File: src/rtl/pipe_hazard_ctrl_if.sv
// Hazard-controller bundle: ID-stage instruction fields, branch/memory status
// in; pipeline enables, flush/bubble, forwarding selects and stall count out.
interface pipe_hazard_ctrl_if #(
  parameter int ADDR_W = 3,
  parameter int CNT_W  = 16
);
  logic              id_valid;
  logic [ADDR_W-1:0] id_rs1;
  logic [ADDR_W-1:0] id_rs2;
  logic              id_rs1_used;
  logic              id_rs2_used;
  logic [ADDR_W-1:0] id_rd;
  logic              id_rw;
  logic              id_memr;
  logic              br_taken;
  logic              mem_busy;
  logic              pc_en;
  logic              ifid_en;
  logic              ifid_flush;
  logic              idex_bubble;
  logic [1:0]        fwd_a;
  logic [1:0]        fwd_b;
  logic [CNT_W-1:0]  stall_cnt;

  modport master (
    output id_valid, id_rs1, id_rs2, id_rs1_used, id_rs2_used, id_rd,
           id_rw, id_memr, br_taken, mem_busy,
    input  pc_en, ifid_en, ifid_flush, idex_bubble, fwd_a, fwd_b, stall_cnt
  );

  modport slave (
    input  id_valid, id_rs1, id_rs2, id_rs1_used, id_rs2_used, id_rd,
           id_rw, id_memr, br_taken, mem_busy,
    output pc_en, ifid_en, ifid_flush, idex_bubble, fwd_a, fwd_b, stall_cnt
  );
endinterface

File: src/rtl/pipe_hazard_ctrl.sv
// Hazard detection, forwarding select and stall/flush control for a 5-stage
// in-order pipeline. Shadows the EX/MEM/WB destination info it needs.
module pipe_hazard_ctrl #(
  parameter int ADDR_W = 3,
  parameter int FWD_EN = 1,
  parameter int CNT_W  = 16
) (
  input logic               clk,
  input logic               rst,
  pipe_hazard_ctrl_if.slave hz
);

  logic              ex_valid, ex_rw, ex_memr, ex_rs1_used, ex_rs2_used;
  logic [ADDR_W-1:0] ex_rd, ex_rs1, ex_rs2;
  logic              mem_valid, mem_rw, mem_memr;
  logic [ADDR_W-1:0] mem_rd;
  logic              wb_valid, wb_rw;
  logic [ADDR_W-1:0] wb_rd;

  logic ex_hit, mem_hit, hazard;

  function automatic logic match(input logic v, input logic rw, input logic used,
                                 input logic [ADDR_W-1:0] rd,
                                 input logic [ADDR_W-1:0] src);
    return v & rw & used & (rd == src);
  endfunction

  // ID source dependencies on older in-flight writers
  always_comb begin
    ex_hit  = match(ex_valid, ex_rw, hz.id_rs1_used, ex_rd, hz.id_rs1) |
              match(ex_valid, ex_rw, hz.id_rs2_used, ex_rd, hz.id_rs2);
    mem_hit = match(mem_valid, mem_rw, hz.id_rs1_used, mem_rd, hz.id_rs1) |
              match(mem_valid, mem_rw, hz.id_rs2_used, mem_rd, hz.id_rs2);
    hazard  = 1'b0;
    if (FWD_EN != 0) hazard = hz.id_valid & ex_memr & ex_hit;
    else             hazard = hz.id_valid & (ex_hit | mem_hit);
  end

  // Pipeline control: freeze beats flush, flush beats hazard stall
  always_comb begin
    hz.pc_en       = 1'b1;
    hz.ifid_en     = 1'b1;
    hz.ifid_flush  = 1'b0;
    hz.idex_bubble = 1'b0;
    if (rst) begin
      if (hz.mem_busy) begin
        hz.pc_en   = 1'b0;
        hz.ifid_en = 1'b0;
      end else if (hz.br_taken && ex_valid) begin
        hz.ifid_flush  = 1'b1;
        hz.idex_bubble = 1'b1;
      end else if (hazard) begin
        hz.pc_en       = 1'b0;
        hz.ifid_en     = 1'b0;
        hz.idex_bubble = 1'b1;
      end
    end
  end

  // EX operand forwarding: EX/MEM result preferred over MEM/WB
  always_comb begin
    hz.fwd_a = 2'b00;
    hz.fwd_b = 2'b00;
    if (FWD_EN != 0) begin
      if (match(mem_valid, mem_rw, ex_rs1_used, mem_rd, ex_rs1) && !mem_memr)
        hz.fwd_a = 2'b01;
      else if (match(wb_valid, wb_rw, ex_rs1_used, wb_rd, ex_rs1))
        hz.fwd_a = 2'b10;
      if (match(mem_valid, mem_rw, ex_rs2_used, mem_rd, ex_rs2) && !mem_memr)
        hz.fwd_b = 2'b01;
      else if (match(wb_valid, wb_rw, ex_rs2_used, wb_rd, ex_rs2))
        hz.fwd_b = 2'b10;
    end
  end

  // Stage shadow registers advance unless memory is busy
  always_ff @(posedge clk or negedge rst) begin
    if (!rst) begin
      ex_valid    <= 1'b0;
      ex_rw       <= 1'b0;
      ex_memr     <= 1'b0;
      ex_rs1_used <= 1'b0;
      ex_rs2_used <= 1'b0;
      ex_rd       <= '0;
      ex_rs1      <= '0;
      ex_rs2      <= '0;
      mem_valid   <= 1'b0;
      mem_rw      <= 1'b0;
      mem_memr    <= 1'b0;
      mem_rd      <= '0;
      wb_valid    <= 1'b0;
      wb_rw       <= 1'b0;
      wb_rd       <= '0;
    end else if (!hz.mem_busy) begin
      wb_valid    <= mem_valid;
      wb_rw       <= mem_rw;
      wb_rd       <= mem_rd;
      mem_valid   <= ex_valid;
      mem_rw      <= ex_rw;
      mem_memr    <= ex_memr;
      mem_rd      <= ex_rd;
      ex_valid    <= hz.id_valid & ~hz.idex_bubble;
      ex_rw       <= hz.id_rw;
      ex_memr     <= hz.id_memr;
      ex_rs1_used <= hz.id_rs1_used;
      ex_rs2_used <= hz.id_rs2_used;
      ex_rd       <= hz.id_rd;
      ex_rs1      <= hz.id_rs1;
      ex_rs2      <= hz.id_rs2;
    end
  end

  // Saturating count of cycles with the PC held
  always_ff @(posedge clk or negedge rst) begin
    if (!rst)
      hz.stall_cnt <= '0;
    else if (!hz.pc_en && hz.stall_cnt != '1)
      hz.stall_cnt <= hz.stall_cnt + 1'b1;
  end

endmodule

File: src/flat_wrapper.sv
// flat-port wrapper written by rule: the top's interface ports become plain ports
module pipe_hazard_ctrl_flat 
#(
  parameter int ADDR_W = 3,
  parameter int FWD_EN = 1,
  parameter int CNT_W  = 16
)
  (clk, rst, hz_id_valid, hz_id_rs1, hz_id_rs2, hz_id_rs1_used, hz_id_rs2_used, hz_id_rd, hz_id_rw, hz_id_memr, hz_br_taken, hz_mem_busy, hz_pc_en, hz_ifid_en, hz_ifid_flush, hz_idex_bubble, hz_fwd_a, hz_fwd_b, hz_stall_cnt);
  pipe_hazard_ctrl_if #(.ADDR_W(ADDR_W), .CNT_W(CNT_W)) hz_i ();
  input logic clk;
  input logic rst;
  input wire logic [$bits(hz_i.id_valid)-1:0] hz_id_valid;
  input wire logic [$bits(hz_i.id_rs1)-1:0] hz_id_rs1;
  input wire logic [$bits(hz_i.id_rs2)-1:0] hz_id_rs2;
  input wire logic [$bits(hz_i.id_rs1_used)-1:0] hz_id_rs1_used;
  input wire logic [$bits(hz_i.id_rs2_used)-1:0] hz_id_rs2_used;
  input wire logic [$bits(hz_i.id_rd)-1:0] hz_id_rd;
  input wire logic [$bits(hz_i.id_rw)-1:0] hz_id_rw;
  input wire logic [$bits(hz_i.id_memr)-1:0] hz_id_memr;
  input wire logic [$bits(hz_i.br_taken)-1:0] hz_br_taken;
  input wire logic [$bits(hz_i.mem_busy)-1:0] hz_mem_busy;
  output wire logic [$bits(hz_i.pc_en)-1:0] hz_pc_en;
  output wire logic [$bits(hz_i.ifid_en)-1:0] hz_ifid_en;
  output wire logic [$bits(hz_i.ifid_flush)-1:0] hz_ifid_flush;
  output wire logic [$bits(hz_i.idex_bubble)-1:0] hz_idex_bubble;
  output wire logic [$bits(hz_i.fwd_a)-1:0] hz_fwd_a;
  output wire logic [$bits(hz_i.fwd_b)-1:0] hz_fwd_b;
  output wire logic [$bits(hz_i.stall_cnt)-1:0] hz_stall_cnt;
  assign hz_i.id_valid = hz_id_valid;
  assign hz_i.id_rs1 = hz_id_rs1;
  assign hz_i.id_rs2 = hz_id_rs2;
  assign hz_i.id_rs1_used = hz_id_rs1_used;
  assign hz_i.id_rs2_used = hz_id_rs2_used;
  assign hz_i.id_rd = hz_id_rd;
  assign hz_i.id_rw = hz_id_rw;
  assign hz_i.id_memr = hz_id_memr;
  assign hz_i.br_taken = hz_br_taken;
  assign hz_i.mem_busy = hz_mem_busy;
  assign hz_pc_en = hz_i.pc_en;
  assign hz_ifid_en = hz_i.ifid_en;
  assign hz_ifid_flush = hz_i.ifid_flush;
  assign hz_idex_bubble = hz_i.idex_bubble;
  assign hz_fwd_a = hz_i.fwd_a;
  assign hz_fwd_b = hz_i.fwd_b;
  assign hz_stall_cnt = hz_i.stall_cnt;
  pipe_hazard_ctrl #(.ADDR_W(ADDR_W), .FWD_EN(FWD_EN), .CNT_W(CNT_W)) u_core (.clk(clk), .rst(rst), .hz(hz_i));
endmodule
File: config.mk
export PLATFORM = ihp-sg13g2
export DESIGN_NAME = pipe_hazard_ctrl_flat
export DESIGN_NICKNAME = d
export VERILOG_FILES = /design/src/rtl/pipe_hazard_ctrl_if.sv /design/src/rtl/pipe_hazard_ctrl.sv /design/src/flat_wrapper.sv
export SDC_FILE = /design/constraint.sdc
export NUM_CORES = 1
export LEC_CHECK = 0
export ABC_CLOCK_PERIOD_IN_PS = 1100
export BUFFER_PORTS_ARGS = -buffer_cell sg13g2_buf_2
export CAP_MARGIN = 20
export CORE_ASPECT_RATIO = 1.5
export CORE_MARGIN = 20
export CORE_UTILIZATION = 50
export DETAILED_ROUTE_END_ITERATION = 10
export PLACE_DENSITY = 0.77
export SLEW_MARGIN = 0
export SYNTH_ARGS = -nofsm -noshare
export SYNTH_HDL_FRONTEND = slang
export SYNTH_SLANG_ARGS = --single-unit
export TNS_END_PERCENT = 20
File: constraint.sdc
create_clock -name clk -period 1.1 [get_ports clk]
set_input_delay 0.11 -clock clk [delete_from_list [all_inputs] [get_ports clk]]
set_output_delay 0.11 -clock clk [all_outputs]
set_load 0.005 [all_outputs]
[Word-level counts from Yosys, hierarchy flattened]
Cells that the tools add are included.
Cells by class
  bitwise logic cells: 20
  $add $sub $neg: 1
  equality and inequality tests: 7
  mux-type cells: 15
  reductions and logical operators: 6
Operators by type and width (number)
  bitwise AND 1 bit: 18
  equality test 3 bit: 6
  adder 16 x 1 -> 16 bit, second input constant: 1
  inequality test 16 bit, second input constant: 1
  two-way mux 1 bit: 11
  two-way mux 2 bit: 4
  logical AND 1 bit: 4
  zero test 1 bit: 2
  inverter 1 bit: 1
  OR 1 bit: 1
Storage, ports and cells
  output and inout bits: 24
  register bits after elaboration: 41
  input port bits: 18
  logic and storage cells: 65

[Logic depth before layout (Yosys ltp)]
Gate-level depths: netlist of the first run.
  depth after elaboration: 11
  mapped depth: 6
  mapped depth without buffers: 5

[Least setup slack after synthesis of the first run]
OpenSTA, ideal clock, no wires.
  kind: reg2reg
  from: reg, netlist name u_core.hz.stall_cnt[5]
  to: reg, netlist name u_core.hz.stall_cnt[11]
  clock period less this slack: 1.141 ns
  cell stages (with the launch flop): 7
  arrival: 1.012 ns
  path buffers: 1
  path slack: -0.041 ns
  required time: 0.971 ns
  setup time: 0.129 ns
  cells stage by stage: dfrbpq_1 nand4_1 nor4_1 a22oi_1 buf_8 nand4_1 xnor2_1
Between the ends
  longest elaborated chain between the ends: 2
  elaborated cells on any way between the ends: 3
  classes of those cells: 1 x add/sub; 1 x eq/ne; 1 x reduce/logical
RTL lines
  parallel branches: the longest is 2 deep, another holds adder 16 x 1 -> 16 bit
Parallel ways; which one is timed is not known.
A chain may end at the register's enable or synchronous reset.

[Final worst setup path of the first run]
  from: reg u_core.ex_rd[1]
  to: out hz_pc_en
Between the ends
  longest elaborated chain between the ends: 8
  elaborated cells on any way between the ends: 10
  classes of those cells: 2 x eq/ne; 4 x mux; 4 x bitwise
RTL lines
  from (decl): line pipe_hazard_ctrl.sv:14  | logic [ADDR_W-1:0] ex_rd, ex_rs1, ex_rs2;
  from (signal assigned): line pipe_hazard_ctrl.sv:107  | ex_rd <= hz.id_rd;
  equality test 3 bit: line pipe_hazard_ctrl.sv:25  | return v & rw & used & (rd == src);
  bitwise AND 1 bit: line pipe_hazard_ctrl.sv:25
  OR 1 bit *: line pipe_hazard_ctrl.sv:30  | ex_hit = match(ex_valid, ex_rw, hz.id_rs1_used, ex_rd, hz.id_rs1) |
  bitwise AND 1 bit *: line pipe_hazard_ctrl.sv:35  | if (FWD_EN != 0) hazard = hz.id_valid & ex_memr & ex_hit;
  two-way mux 1 bit *: line pipe_hazard_ctrl.sv:52  | end else if (hazard) begin
  two-way mux 1 bit *: line pipe_hazard_ctrl.sv:49  | end else if (hz.br_taken && ex_valid) begin
  two-way mux 1 bit *: line pipe_hazard_ctrl.sv:46  | if (hz.mem_busy) begin
  two-way mux 1 bit *: line pipe_hazard_ctrl.sv:45  | if (rst) begin
  to (decl): line flat_wrapper.sv:22  | output wire logic [$bits(hz_i.pc_en)-1:0] hz_pc_en;
Every way passes the cells marked *; elsewhere a longest branch is shown, timed or not.

==> results by stage, run 1 <==
Yosys:
- The largest area contributor in the netlist is sg13g2_dfrbpq_1.
- The number of nets handed over by synthesis was 189.
- The cell area that synthesis handed to floorplanning was 0.00368 sq mm.
- By area the synthesized netlist is led by sg13g2_dfrbpq_1 (55%), sg13g2_mux2_1 (13%), sg13g2_xnor2_1 (9.1%).
- The number of warning messages in the yosys log is 1.
- The average cell area after synthesis is 21.5 sq um.
- In this run, distinct cell masters in the synthesized netlist total 25.
- The post-synthesis register bit count is 41.
- The share of the Yosys chip area taken by registers is 0.546.
- The share of synthesized area in the top cell type comes to 0.546.
- The instance count of the mapped netlist is 171.

Critical path:
- The cell repeated most along the worst path is sg13g2_buf_2.
- The cell family contributing the most delay on the critical path is simple AND/OR/NAND/NOR gates.
- The critical path goes through xnor2_1 > nand4_1 > buf_2 > a21o_1 > and2_1 > buf_2.
- The sum of buffers and inverters on the critical path is 2.
- The data arrival at the endpoint of the critical path is 1110 ps.
- The number of logic stages on the critical path including buffering is 6.
- The largest single stage delay on the critical path is 200 ps.
- Data on the critical path is required at its endpoint by 990 ps.
- The internal reg-to-reg setup slack is -80 ps.
- The highest fanout seen on the critical path is 3.
- For this design, the slowest cell found on the critical path is sg13g2_dfrbpq_2.
- The category of the worst setup path launch point is a flop.
- The number of cells traversed by the worst register-to-register path is 8.
- The kind of capture point of the worst setup path is a primary output.
- The worst setup path is of the flop to primary output kind.

Layout:
- The leading cell type in the layout, fill and taps excluded is sg13g2_buf_2.
- After the flow finishes, the layout carries non-filler instances totaling 274.
- The repair_antennas step left the layout with diodes totalling 0.
- The area added between synthesis and finish is 25.4%.
- After the last flow step, the layout net total stands at 287.
- The layout has 367 filler cells.
- Of the cells placed in the final design, the portion with a size suffix greater than 1 is 0.255.
- Leaving out fill and tap cells, the most frequent cells in the layout are sg13g2_buf_2 (47), sg13g2_buf_1 (44), sg13g2_dfrbpq_1 (35).

Pwr:
- The maximum vdd ir drop is 0.00824 V.
- After layout, the design draws a total of 3.48 mW.
- The power per cell area is 755 mW/mm^2.
- The analysis attributes to cell leakage a power of 180 nW.

Placed design:
- Once detailed placement completed, the half-perimeter wirelength came to 5690 microns.
- At the end of routability-driven placement, the weighted congestion stood at 0.555.
- After detailed placement, the design holds a cell count of 251.
- The number of input and output port buffers inserted is 41.

Clock network:
- The number of sinks handled by clock tree synthesis is 41.
- The number of hold buffers added after cts is 0.
- The maximum buffer depth of the clock tree is 2.
- The TritonCTS buffer count is 9.
- The TritonCTS clock tree is done.
- The clock tree root driver cell is sg13g2_buf_4.
- The clock tree synthesis step divided the H-tree into 3 levels.
- The latest clock arrival within the worst-skew pair is 230 ps.
- Clock-pin slew was measured on the worst setup and hold paths at 40 ps.

Drt:
- Before antenna repair, the detailed router went through 4 iterations.
- The via count of the routed design is 1,559.
- The total routed wirelength is 7010 microns.
- The detailed router finished its first iteration with 97 violations.
- The final routed wire length divided by cell count is 25.6 microns.
- Using the TritonRoute via totals, the vias-per-cell ratio works out to 5.69.
- For this run, design rule violations remaining after detail routing come to 0.
- The remaining number of nets flagged by the antenna check after routing is 0.

STA:
- The final-report max-slew violation count is 0.
- The relative max-transition margin is 0.910.
- Setup repair after global routing could not meet its margin everywhere.
- Setup violations remaining at the end of the flow were counted as 14.
- The post-route fraction of the period consumed by the critical path is 1.11.
- The final setup slack of the worst path is -119 ps.
- Counting I/O delays and the setup requirement, the final critical path takes 1220 ps.
- The max-fanout violation count is 0.
- The worst-margin pin slew is 225 ps.
- The number of hold-slack violations in the final timing report came to 0.
- The final clock skew is 5.01 ps.
- The fmax is 821 MHz.

Floorplan:
- The horizontal extent of the die is 110 microns.
- The cell row count is 27.
- The die covers 0.0160 sq mm.
- The total number of tap cells is 0.
- Measured along the y axis, the die boundary spans 145 microns.
- The starting density of the core is 0.518.
- The area of the core is 0.00710 sq mm.
- The number of top-level pins is 42.

Global route:
- The number of antenna violations at the first check in global routing was 0.
- The total routing resource utilization after global routing is 0.0643.
- The largest net degree at the start of global routing is 9.
- The via count of the first global-routing pass is 1,709.
- The total overflow left after global routing is 0.
- The wire length of the first global-routing pass is 11,100 microns.

Min path:
- The worst hold path was traced through 2 stages.
- The tightest min-delay check is of the primary input to flop type.

Status:
- The final reports fail on negative setup slack.
- The run finished, with violations left.

Job:
- Max-cap violations in this run came to 0.
-- cell usage after synthesis --
library cell     instances
sg13g2_dfrbpq_1         41
sg13g2_mux2_1           26
sg13g2_xnor2_1          23
sg13g2_nand4_1          19
sg13g2_xor2_1            8
sg13g2_and2_1            7
sg13g2_nor4_1            7
sg13g2_nand2_1           5
sg13g2_nand3_1           5
sg13g2_a21o_1            4
sg13g2_inv_1             4
sg13g2_nand2b_1          4
sg13g2_buf_1             3
sg13g2_a21oi_1           2
sg13g2_and3_1            2
sg13g2_buf_8             2
sg13g2_a22oi_1           1
sg13g2_and4_1            1
sg13g2_buf_4             1
sg13g2_nand3b_1          1
sg13g2_nor2_1            1
sg13g2_nor3_1            1
sg13g2_o21ai_1           1
sg13g2_or2_1             1
sg13g2_or3_1             1
-- flip-flops by register name, indices dropped and copies added (netlist names), 3 cells and up --
name / cells
u_core.hz.stall_cnt: 16
u_core.ex_rd: 3
u_core.ex_rs1: 3
u_core.ex_rs2: 3
u_core.mem_rd: 3
u_core.wb_rd: 3
-- per-layer routing --
| metal | part of all wire | wire (microns) | GRT usage | up-vias |
|---|---|---|---|---|
| Metal3 | 0.38 | 2700 | 0.0868 | 20 |
| Metal1 | - | - | - | 848 |
| Metal5 | 0 | 0 | 0 | - |
| Metal4 | 0.020 | 140 | 0 | 0 |
| Metal2 | 0.60 | 4170 | 0.183 | 691 |
-- timing repair --
action / 4_1_cts / 5_1_grt
gates cloned: 0 / 0
pin swaps: 20 / 9
setup endpoints to repair: 20 / 23
setup buffers: 6 / 3
gates resized for setup: 8 / 7
-- power by group --
part / internal [mW] / total (mW) / switching (mW)
clock: 0.319 / 0.662 / 0.343
combinational: 0.263 / 0.484 / 0.221
sequential: 2.24 / 2.34 / 0.103
total: 2.82 / 3.48 / 0.666
-- stage by stage --
stage          instance area, sq um  utilization  hold slack [ps]  setup TNS [ps]  setup slack, ps
3_5_place_dp                   4330        0.609              303            -269            -45.7
6_report                       4610        0.650             80.4            -611             -119
5_1_grt                        4610        0.650             53.3           -2470             -227
3_3_place_gp                   4330        0.609              303           -68.9            -26.4
4_1_cts                        4570        0.643             71.5            -686             -128
2_1_floorplan                  3690            -              207           -78.0            -15.5
-- final timing paths --
check | start | end
worst max-delay path | u_core.ex_rd[1] | hz_pc_en
worst min-delay path | hz_id_memr | u_core.ex_memr
worst max register to register | u_core.ex_rd[1] | u_core.hz.stall_cnt[14]
worst min register to register | u_core.hz.stall_cnt[15] | u_core.hz.stall_cnt[15]
max in group asynchronous | rst | u_core.hz.stall_cnt[6]
min in group asynchronous | rst | u_core.hz.stall_cnt[0]
-- cell families (layout without fill, tap and decap cells) --
group                     count (synthesis)  after routing  share of synthesized area
muxes                                    26             26                      0.128
DFF                                      41             41                      0.546
xor gates and xnor gates                 31             31                      0.122
AOI/OAI and AO/OA                         8              8                     0.0242
and+or+nand+nor                          55             55                      0.151
buffers and inverters                    10            113                     0.0286
-- final cells by class --
| type | instances | area, sq um | area share |
|---|---|---|---|
| inverter | 4 | 21.8 | 0.00472 |
| timing repair buffer | 93 | 784 | 0.170 |
| clock inverter | 7 | 38.1 | 0.00826 |
| sequential | 41 | 2020 | 0.438 |
| multi-input combinational | 120 | 1620 | 0.351 |
| clock buffer | 9 | 131 | 0.0283 |
(Power assumes the default switching activity.)
==> inputs of run 2 (changes only) <==
--- a/config.mk
+++ b/config.mk
@@ -5,14 +5,17 @@
 export SDC_FILE = /design/constraint.sdc
 export NUM_CORES = 1
 export LEC_CHECK = 0
+export ABC_AREA = 1
 export ABC_CLOCK_PERIOD_IN_PS = 1100
 export BUFFER_PORTS_ARGS = -buffer_cell sg13g2_buf_2
 export CAP_MARGIN = 20
+export CELL_PAD_IN_SITES_DETAIL_PLACEMENT = 2
+export CELL_PAD_IN_SITES_GLOBAL_PLACEMENT = 2
 export CORE_ASPECT_RATIO = 1.5
 export CORE_MARGIN = 20
-export CORE_UTILIZATION = 50
+export CORE_UTILIZATION = 33
 export DETAILED_ROUTE_END_ITERATION = 10
-export PLACE_DENSITY = 0.77
+export PLACE_DENSITY = 0.76
 export SLEW_MARGIN = 0
 export SYNTH_ARGS = -nofsm -noshare
 export SYNTH_HDL_FRONTEND = slang
==> run 2 against run 1 <==
  * The run still ends with negative setup slack unresolved
  * Area after synthesis rose by 4.3%
  * First-iteration DRC count fell by 5.2%
  * Non-clock buffer count rose by 35
  * Clock power rose by 4.2%
  * Critical path depth rose by 6
  * Critical endpoint is now u_core.hz.stall_cnt[14]
  * Largest power group unchanged
  * Highest routed layer unchanged
==> results by stage, run 2 <==
Yosys:
- The average cell area after synthesis is 16.5 sq um (-23%).
- The fraction of post-synthesis cell area in the top cell type by area was 0.523 (-0.0224).
- The post-synthesis cell area was 0.00384 sq mm (+4.3%).
- Sorting the synthesized cells by how often they occur yields sg13g2_dfrbpq_1 (41), sg13g2_nand2_1 (36), sg13g2_inv_1 (26), sg13g2_nand3_1 (19), sg13g2_o21ai_1 (15).
- The synthesized design spends more area on one cell type than any other, namely sg13g2_dfrbpq_1.
- The net count after synthesis is 250 (+32%).
- By area the synthesized netlist is led by sg13g2_dfrbpq_1 (52%), sg13g2_nand2_1 (6.8%), sg13g2_xor2_1 (4.5%).
- The sequential area share after synthesis is 0.523 (-0.0224).
- The instance count of the mapped netlist was 232 (+36%).
- In the synthesized netlist the dominant register cell turns out to be sg13g2_dfrbpq_1.
- The number of warning messages in the yosys log is 1 (unchanged).
- The most common cell in the synthesized netlist is sg13g2_dfrbpq_1.
- The number of unique standard cell types used by synthesis is 22 (-12%).
- The post-synthesis register bit count was 41 (unchanged).

Pwr:
- The fraction of power consumed by combinational cells came to 0.169 (+0.030).
- The maximum vdd ir drop is 0.0189 V (+130%).
- The power per cell area is 693 mW/mm^2 (-8.2%).
- The internal power of the cells came to 2.83 mW (+0.29%).
- The power dissipated by switching net loads came to 0.775 mW (+16%).
- The switching share of power is 0.215 (+0.0239).
- The total power came to 3.60 mW (+3.4%).
- The leakage component of the power is 397 nW (+120%).
- The share of total power in sequential cells is 0.639 (-0.032).
- The fraction of power consumed by the clock network is 0.192 (+0.002).

Global route:
- The via count of the first global-routing pass is 2,080 (+22%).
- The global routing's busiest layer is Metal2.
- The largest net degree at the start of global routing is 9 (unchanged).
- The global routing Metal2 resource utilization is 0.187 (+0.00425).
- The number of antenna violations at the first check in global routing is 0 (unchanged).
- The Metal4 capacity usage during global routing is 0 (unchanged).
- The Metal3 track demand over resource came to 0.0723 (-0.0145).
- The total routing resource utilization after global routing came to 0.0613 (-0.00300).
- The remaining global-route overflow is 0 (unchanged).
- The wire length of the first global-routing pass was 14,400 microns (+30%).

Floorplan:
- The number of top-level pins is 42 (unchanged).
- The total number of tap cells is 0 (unchanged).
- The cell row count is 34 (+26%).
- The starting density of the core is 0.340 (-0.178).
- The area of the core is 0.0113 sq mm (+59%).
- The horizontal extent of the die is 128 microns (+16%).
- The floorplan die area is 0.0220 sq mm (+38%).
- The vertical extent of the die is 172 microns (+19%).

Critical path:
- The category of the worst setup path launch point is a flop.
- The critical path in this run is classified as flop to flop.
- The maximum single-stage delay on the critical path was 200 ps (about the same).
- The data arrival at the endpoint of the critical path was 1690 ps (+580 ps).
- The signal on the critical path passes through nand2_2 > nor3_2 > nand4_1 > buf_2 > nor3_2 > nand3_1 > nor3_2 > buf_2 > nand3_1 > buf_1 > nand2_1 > nor2b_1.
- The highest fanout seen on the critical path was 4 (+1).
- The slowest cell on the critical path is sg13g2_dfrbpq_2.
- In this design, the critical path's most frequently occurring cell is sg13g2_nor3_2.
- The source of the worst register-to-register timing path is u_core.hz.stall_cnt[1].
- The data required time of the critical path came to 1210 ps (+220 ps).
- The number of cells traversed by the worst register-to-register path was 12 (+4).
- The kind of capture point of the worst setup path is a flop.
- In this run the critical register-to-register path is captured at u_core.hz.stall_cnt[14].
- The worst setup path startpoint is u_core.hz.stall_cnt[1].
- The internal reg-to-reg setup slack came to -470 ps (-390 ps).

Drt:
- The mean number of vias per cell is 5.28 (-7.3%).
- The remaining number of nets flagged by the antenna check after routing was 0 (unchanged).
- The DRC marker count from the first detailed-route iteration is 92 (-5.2%).
- The total routed wirelength was 9610 microns (+37%).
- The final routed wire length divided by cell count is 26.1 microns (+2.0%).
- The post-detailed-route DRC marker count is 0 (unchanged).
- The detailed-router iteration count before antenna repair is 4 (unchanged).
- The via count of the routed design came to 1,942 (+25%).

STA:
- The setup TNS after final layout is -7750 ps (-7130 ps).
- The number of hold-slack violations in the final timing report was 0 (unchanged).
- The final setup slack of the worst path is -473 ps (-354 ps).
- The relative max-transition margin is 0.910 (about the same).
- The max-fanout violation count is 0 (unchanged).
- The final-report max-slew violation count is 0 (unchanged).
- The post-route fraction of the period consumed by the critical path came to 1.43 (+0.322).
- The count of endpoints failing setup in the final report is 21 (+7).
- The final worst hold slack is 47.7 ps (-32.7 ps).
- The final clock skew is 2.94 ps (-2.07 ps).
- Setup repair after global routing could not meet its margin everywhere.
- The final critical delay including setup and external delays is 1570 ps (+354 ps).
- The fmax is 636 MHz (-23%).
- The worst-margin pin slew is 226 ps (+0.485 ps).

Layout:
- The library cells used most frequently in the layout, excluding fill and tap cells, are sg13g2_buf_1 (70), sg13g2_buf_2 (47), sg13g2_dfrbpq_1 (35).
- The number of nets in the layout is 381 (+33%).
- The largest register by flop count is u_core.hz.stall_cnt.
- The flip-flop count of the largest register, all copies and words added is 16 (unchanged).
- The leading cell type in the layout, fill and taps excluded is sg13g2_buf_1.
- The area of all placed cells without fillers is 0.00520 sq mm (+13%).
- The number of antenna cells inserted is 0 (unchanged).
- The area added between synthesis and finish is 35.4%.
- The filler cell count in the final layout is 776 (+110%).
- The share of cells above drive strength 1 was 0.283 (+0.0271).

Placed design:
- The number of input and output port buffers inserted is 41 (unchanged).
- The total placed instance area is 0.00465 sq mm (+7.5%).
- The pre-CTS setup slack is -370 ps (-325 ps).
- The placer's final routability congestion estimate is 0.491 (-12%).
- The sum of net half-perimeters after detailed placement was 6800 microns (+19%).

Clock network:
- The latest clock arrival within the worst-skew pair is 230 ps (about the same).
- The TritonCTS buffer count is 9 (unchanged).
- The clock tree root driver cell is sg13g2_buf_4.
- The number of hold buffers added after cts is 0 (unchanged).
- The level count of the clock H-tree is 3 (unchanged).
- The TritonCTS clock tree is done.
- The maximum buffer depth of the clock tree is 2 (unchanged).
- The clock transition at the register clock pins on the worst setup and hold paths after CTS is 50 ps (about the same).
- The number of sinks handled by clock tree synthesis came to 41 (unchanged).

Status:
- The final reports fail on negative setup slack.
- The flow ran to the end, but the final reports show violations.

Min path:
- The worst hold path cell count came to 3 (+1).
- The startpoint of the lowest-slack hold path is hz_id_rw.
- The path with the worst hold slack has its endpoint at u_core.ex_rw.
- The worst hold path class is primary input to flop.

Job:
- The max-capacitance violation count is 0 (unchanged).
==> run 2: cell types whose count changed after synthesis, sizes merged, moves of 7 or more <==
cell	before	now
nand2	5	48
inv	4	26
mux2	26	9
nand3	5	19
o21ai	1	15
xnor2	23	9
nand4	19	7
a21oi	2	10
and2	7	0
nor2	1	8
==> run 2: critical path: cells and delay by family, from the launching register on <==
kind,cells,cell delay [ps]
simple gates,9,910
flops,1,200
buf+inv,3,340
==> run 2: layout make-up <==
class,count,area [sq um],share of cell area
Sequential cell,41,2020,0.389
Multi-Input combinational cell,157,1690,0.325
Timing Repair Buffer,128,1170,0.225
Inverter,26,152,0.0293
Clock buffer,9,131,0.0251
Clock inverter,7,38.1,0.00733
==> run 2: power groups by stage <==
stage          clock network (mW)  logic, mW  registers [mW]
2_1_floorplan                   0      0.254            2.32
3_3_place_gp                    0      0.504            2.31
3_5_place_dp                    0      0.525            2.32
4_1_cts                     0.706      0.588            2.30
5_1_grt                     0.770      0.670            2.31
6_report                    0.690      0.609            2.30
==> run 2: cells by family after synthesis <==
kind of cell / Yosys count / synth area share
simple gates: 100 / 0.233
mux: 9 / 0.0426
xor+xnor: 21 / 0.0794
flops: 41 / 0.523
buf+inv: 34 / 0.0567
compound gates: 27 / 0.0648
==> run 2: worst max-delay path by stage <==
stage / to / slack (ps)
after global routing: u_core.hz.stall_cnt[14] / -600
final: u_core.hz.stall_cnt[14] / -470
after global placement: u_core.hz.stall_cnt[14] / -280
after detailed placement: u_core.hz.stall_cnt[4] / -370
after CTS: u_core.hz.stall_cnt[9] / -350
after floorplan: u_core.hz.stall_cnt[9] / -570
==> run 2: layer usage <==
metal / share of wire / wire length [microns] / up-vias
Metal1: - / - / 1062
Metal2: 0.66 / 6380 / 868
Metal3: 0.33 / 3130 / 12
Metal4: 0.0096 / 92 / 0
Metal5: 0 / 0 / -
==> run 2: timing repair <==
| item | 4_1_cts | 5_1_grt |
|---|---|---|
| pin swaps | 6 | 4 |
| setup buffers | 22 | 6 |
| endpoints found under the setup margin | 23 | 24 |
| resized for setup | 19 | 12 |
==> run 2: per-stage QoR <==
stage / util / std cells
2_1_floorplan: - / 232
3_3_place_gp: 0.412 / 325
3_5_place_dp: 0.412 / 325
4_1_cts: 0.453 / 363
5_1_grt: 0.460 / 368
6_report: 0.460 / 368
==> inputs of run 3 (changes only) <==
--- a/config.mk
+++ b/config.mk
@@ -16,6 +16,9 @@
 export CORE_UTILIZATION = 33
 export DETAILED_ROUTE_END_ITERATION = 10
 export PLACE_DENSITY = 0.76
+export RECOVER_POWER = 100
+export SKIP_CTS_REPAIR_TIMING = 1
+export SKIP_LAST_GASP = 1
 export SLEW_MARGIN = 0
 export SYNTH_ARGS = -nofsm -noshare
 export SYNTH_HDL_FRONTEND = slang
==> run 3 against run 2 <==
  * The run still ends with negative setup slack unresolved
  * Power shrank 2.5%
  * Sequential share of layout area is 2.5 points higher
  * Final cell count fell by 5.2%
  * Setup slack lost 31 ps
  * Routed wire length fell by 7.3%
  * Sequential cell count unchanged
  * Sequential power is essentially flat
  * Global-route usage down 0.56 points
  * Register-to-register slack worse by 30 ps
  * Hold slack lost 1.4 ps
  * Highest routed layer unchanged
==> results by stage, run 3 (synthesis results as in run 2) <==
Status:
- The run finished, with violations left.
- The checks that failed: negative setup slack.

STA:
- The max-fanout violation count is 0 (unchanged).
- The final setup slack of the worst path is -503 ps (-30.7 ps).
- The count of endpoints failing setup in the final report is 23 (+9.5%).
- The relative max-transition margin is 0.896 (-0.0141).
- The final clock skew came to 4.73 ps (+1.79 ps).
- The fmax was 624 MHz (-1.9%).
- Setup repair after global routing could not meet its margin everywhere.
- The worst-margin pin slew was 261 ps (+35.4 ps).
- The number of hold-slack violations in the final timing report is 0 (unchanged).
- The final critical delay including setup and external delays is 1600 ps (+30.7 ps).
- The setup TNS after final layout is -7140 ps (+607 ps).
- The post-route fraction of the period consumed by the critical path is 1.46 (+0.0279).
- The final-report max-slew violation count is 0 (unchanged).

Layout:
- In the layout the commonest cells are sg13g2_buf_1 (77), sg13g2_dfrbpq_1 (37), sg13g2_nand2_1 (36).
- The area added between synthesis and finish is 27.0%.
- The number of cells in the finished layout apart from fillers is 349 (-5.2%).
- The number of nets in the layout is 362 (-5.0%).
- The number of antenna cells inserted is 0 (unchanged).
- Leaving out fill and tap cells, the most frequent cell in the layout is sg13g2_buf_1.
- The flip-flop count of the largest register, all copies and words added came to 16 (unchanged).
- The area of all placed cells without fillers was 0.00487 sq mm (-6.3%).
- More flip-flops sit in one register than any other, and that register is u_core.hz.stall_cnt.
- The share of cells above drive strength 1 is 0.186 (-0.0964).

Clock network:
- The latest clock arrival within the worst-skew pair is 240 ps (about the same).
- The maximum buffer depth of the clock tree is 2 (unchanged).
- The TritonCTS clock tree is done.
- The clock transition at the register clock pins on the worst setup and hold paths after CTS is 50 ps (about the same).
- The number of sinks handled by clock tree synthesis came to 41 (unchanged).
- The clock tree root driver cell is sg13g2_buf_4.
- The level count of the clock H-tree is 3 (unchanged).
- The TritonCTS buffer count is 9 (unchanged).

Drt:
- The length of routed Metal3 wiring is 2970 microns (-5.3%).
- The DRC marker count from the first detailed-route iteration came to 91 (-1.1%).
- The via count of the routed design is 1,855 (-4.5%).
- The Metal4 wire length came to 77 microns (-16%).
- The mean number of vias per cell was 5.32 (+0.72%).
- The final routed wire length divided by cell count is 25.5 microns (-2.3%).
- The Metal2 wire length was 5860 microns (-8.2%).
- The detailed-router iteration count before antenna repair is 4 (unchanged).
- The remaining number of nets flagged by the antenna check after routing came to 0 (unchanged).
- The highest signal layer in the routed design is Metal4.
- The post-detailed-route DRC marker count is 0 (unchanged).
- The total routed wirelength is 8900 microns (-7.3%).

Critical path:
- The internal reg-to-reg setup slack is -500 ps (-30 ps).
- The category of the worst setup path launch point is a flop.
- The start-to-end type of the worst setup path is flop to flop.
- The highest fanout seen on the critical path is 3 (-1).
- The startpoint identified for the worst register-to-register timing path is u_core.hz.stall_cnt[1].
- The slowest cell on the critical path is sg13g2_dfrbpq_2.
- Among the stages of the critical path, the cell type that occurs most often is sg13g2_buf_1.
- The data arrival at the endpoint of the critical path was 1720 ps (+30 ps).
- The endpoint identified for the worst register-to-register timing path is u_core.hz.stall_cnt[10].
- The number of cells traversed by the worst register-to-register path is 14 (+2).
- The data required time of the critical path was 1220 ps (about the same).
- Traced cell by cell, the critical path runs through nand2_2 > nor3_2 > nand4_1 > nor3_2 > buf_1 > buf_1 > buf_1 > buf_1 > buf_1 > buf_1 > a21oi_1 > nor2b_1 > nand3_1 > nand2_1.
- The kind of capture point of the worst setup path is a flop.
- The maximum single-stage delay on the critical path is 200 ps (about the same).

Pwr:
- The maximum vdd ir drop is 0.0179 V (-5.7%).
- The leakage component of the power is 408 nW (+2.8%).
- The power per cell area is 720 mW/mm^2 (+4.0%).

Min path:
- The startpoint of the lowest-slack hold path is hz_id_rw.
- The sink of the worst hold path is u_core.ex_rw.
- The worst hold path cell count is 3 (unchanged).
- The min-delay analysis places its worst path in the category primary input to flop.

Job:
- The max-capacitance violation count is 0 (unchanged).

Global route:
- The number of antenna violations at the first check in global routing was 0 (unchanged).
- The wire length of the first global-routing pass came to 13,200 microns (-8.6%).
- The largest net degree at the start of global routing was 9 (unchanged).
- The remaining global-route overflow is 0 (unchanged).
- The total routing resource utilization after global routing is 0.0557 (-0.00562).
- The via count of the first global-routing pass came to 1,987 (-4.5%).

Floorplan:
- The horizontal extent of the die is 128 microns (unchanged).
- The floorplan die area is 0.0220 sq mm (unchanged).
- The total number of tap cells is 0 (unchanged).
- The vertical extent of the die is 172 microns (unchanged).
- The cell row count was 34 (unchanged).
- The area of the core is 0.0113 sq mm (unchanged).
- The number of top-level pins is 42 (unchanged).
- The starting density of the core is 0.340 (unchanged).

Placed design:
- The sum of net half-perimeters after detailed placement is 6800 microns (unchanged).
- The placer's final routability congestion estimate is 0.491 (unchanged).
- The cell total after placement is 325 (unchanged).
- The number of input and output port buffers inserted came to 41 (unchanged).
- The total placed instance area was 0.00465 sq mm (unchanged).
[run 3: changes by cell type in the layout (fill, tap and decap cells not counted), sizes merged]
cell	change
buf	-19
[run 3: where the power goes]
group	total (mW)	switching [mW]	internal, mW
clock network	0.694	0.374	0.320
logic	0.516	0.268	0.248
registers	2.30	0.0923	2.21
total	3.51	0.734	2.77
[run 3: through the flow]
| stage | util | hold WS [ps] | power [mW] | worst slack [ps] |
|---|---|---|---|---|
| after floorplan | - | 207 | 2.58 | -570 |
| after global placement | 0.412 | 281 | 2.82 | -275 |
| after detailed placement | 0.412 | 286 | 2.84 | -370 |
| after CTS | 0.427 | 35.4 | 3.54 | -417 |
| after global routing | 0.432 | 34.8 | 3.66 | -669 |
| final | 0.432 | 46.3 | 3.51 | -503 |
[run 3: cell type report]
cell class / instances / area, sq um
Multi-Input combinational cell: 157 / 1630
Sequential cell: 41 / 2020
Fill cell: 808 / 6420
Clock buffer: 9 / 131
Inverter: 26 / 145
Clock inverter: 7 / 38.1
Timing Repair Buffer: 109 / 914
[run 3: critical path, delay by kind of cell, from the launching register on]
family,cells,cell delay [ps]
AOI/OAI and AO/OA,1,80
buffers and inverters,6,500
and+or+nand+nor,7,690
DFF,1,200
[run 3: metal layers]
metal	vias to the layer above	track usage
Metal5	-	0
Metal2	815	0.164
Metal1	1029	-
Metal4	0	0
Metal3	11	0.0702
[run 3: worst max path at each step]
stage | startpoint | to | slack (ps) | cells past startpoint
final | u_core.hz.stall_cnt[1] | u_core.hz.stall_cnt[10] | -500 | 14
after global routing | u_core.hz.stall_cnt[1] | u_core.hz.stall_cnt[10] | -670 | 14
after CTS | u_core.hz.stall_cnt[3] | u_core.hz.stall_cnt[9] | -420 | 11
after detailed placement | u_core.hz.stall_cnt[3] | u_core.hz.stall_cnt[4] | -370 | 11
after global placement | u_core.hz.stall_cnt[3] | u_core.hz.stall_cnt[14] | -280 | 10
after floorplan | u_core.hz.stall_cnt[0] | u_core.hz.stall_cnt[9] | -570 | 11
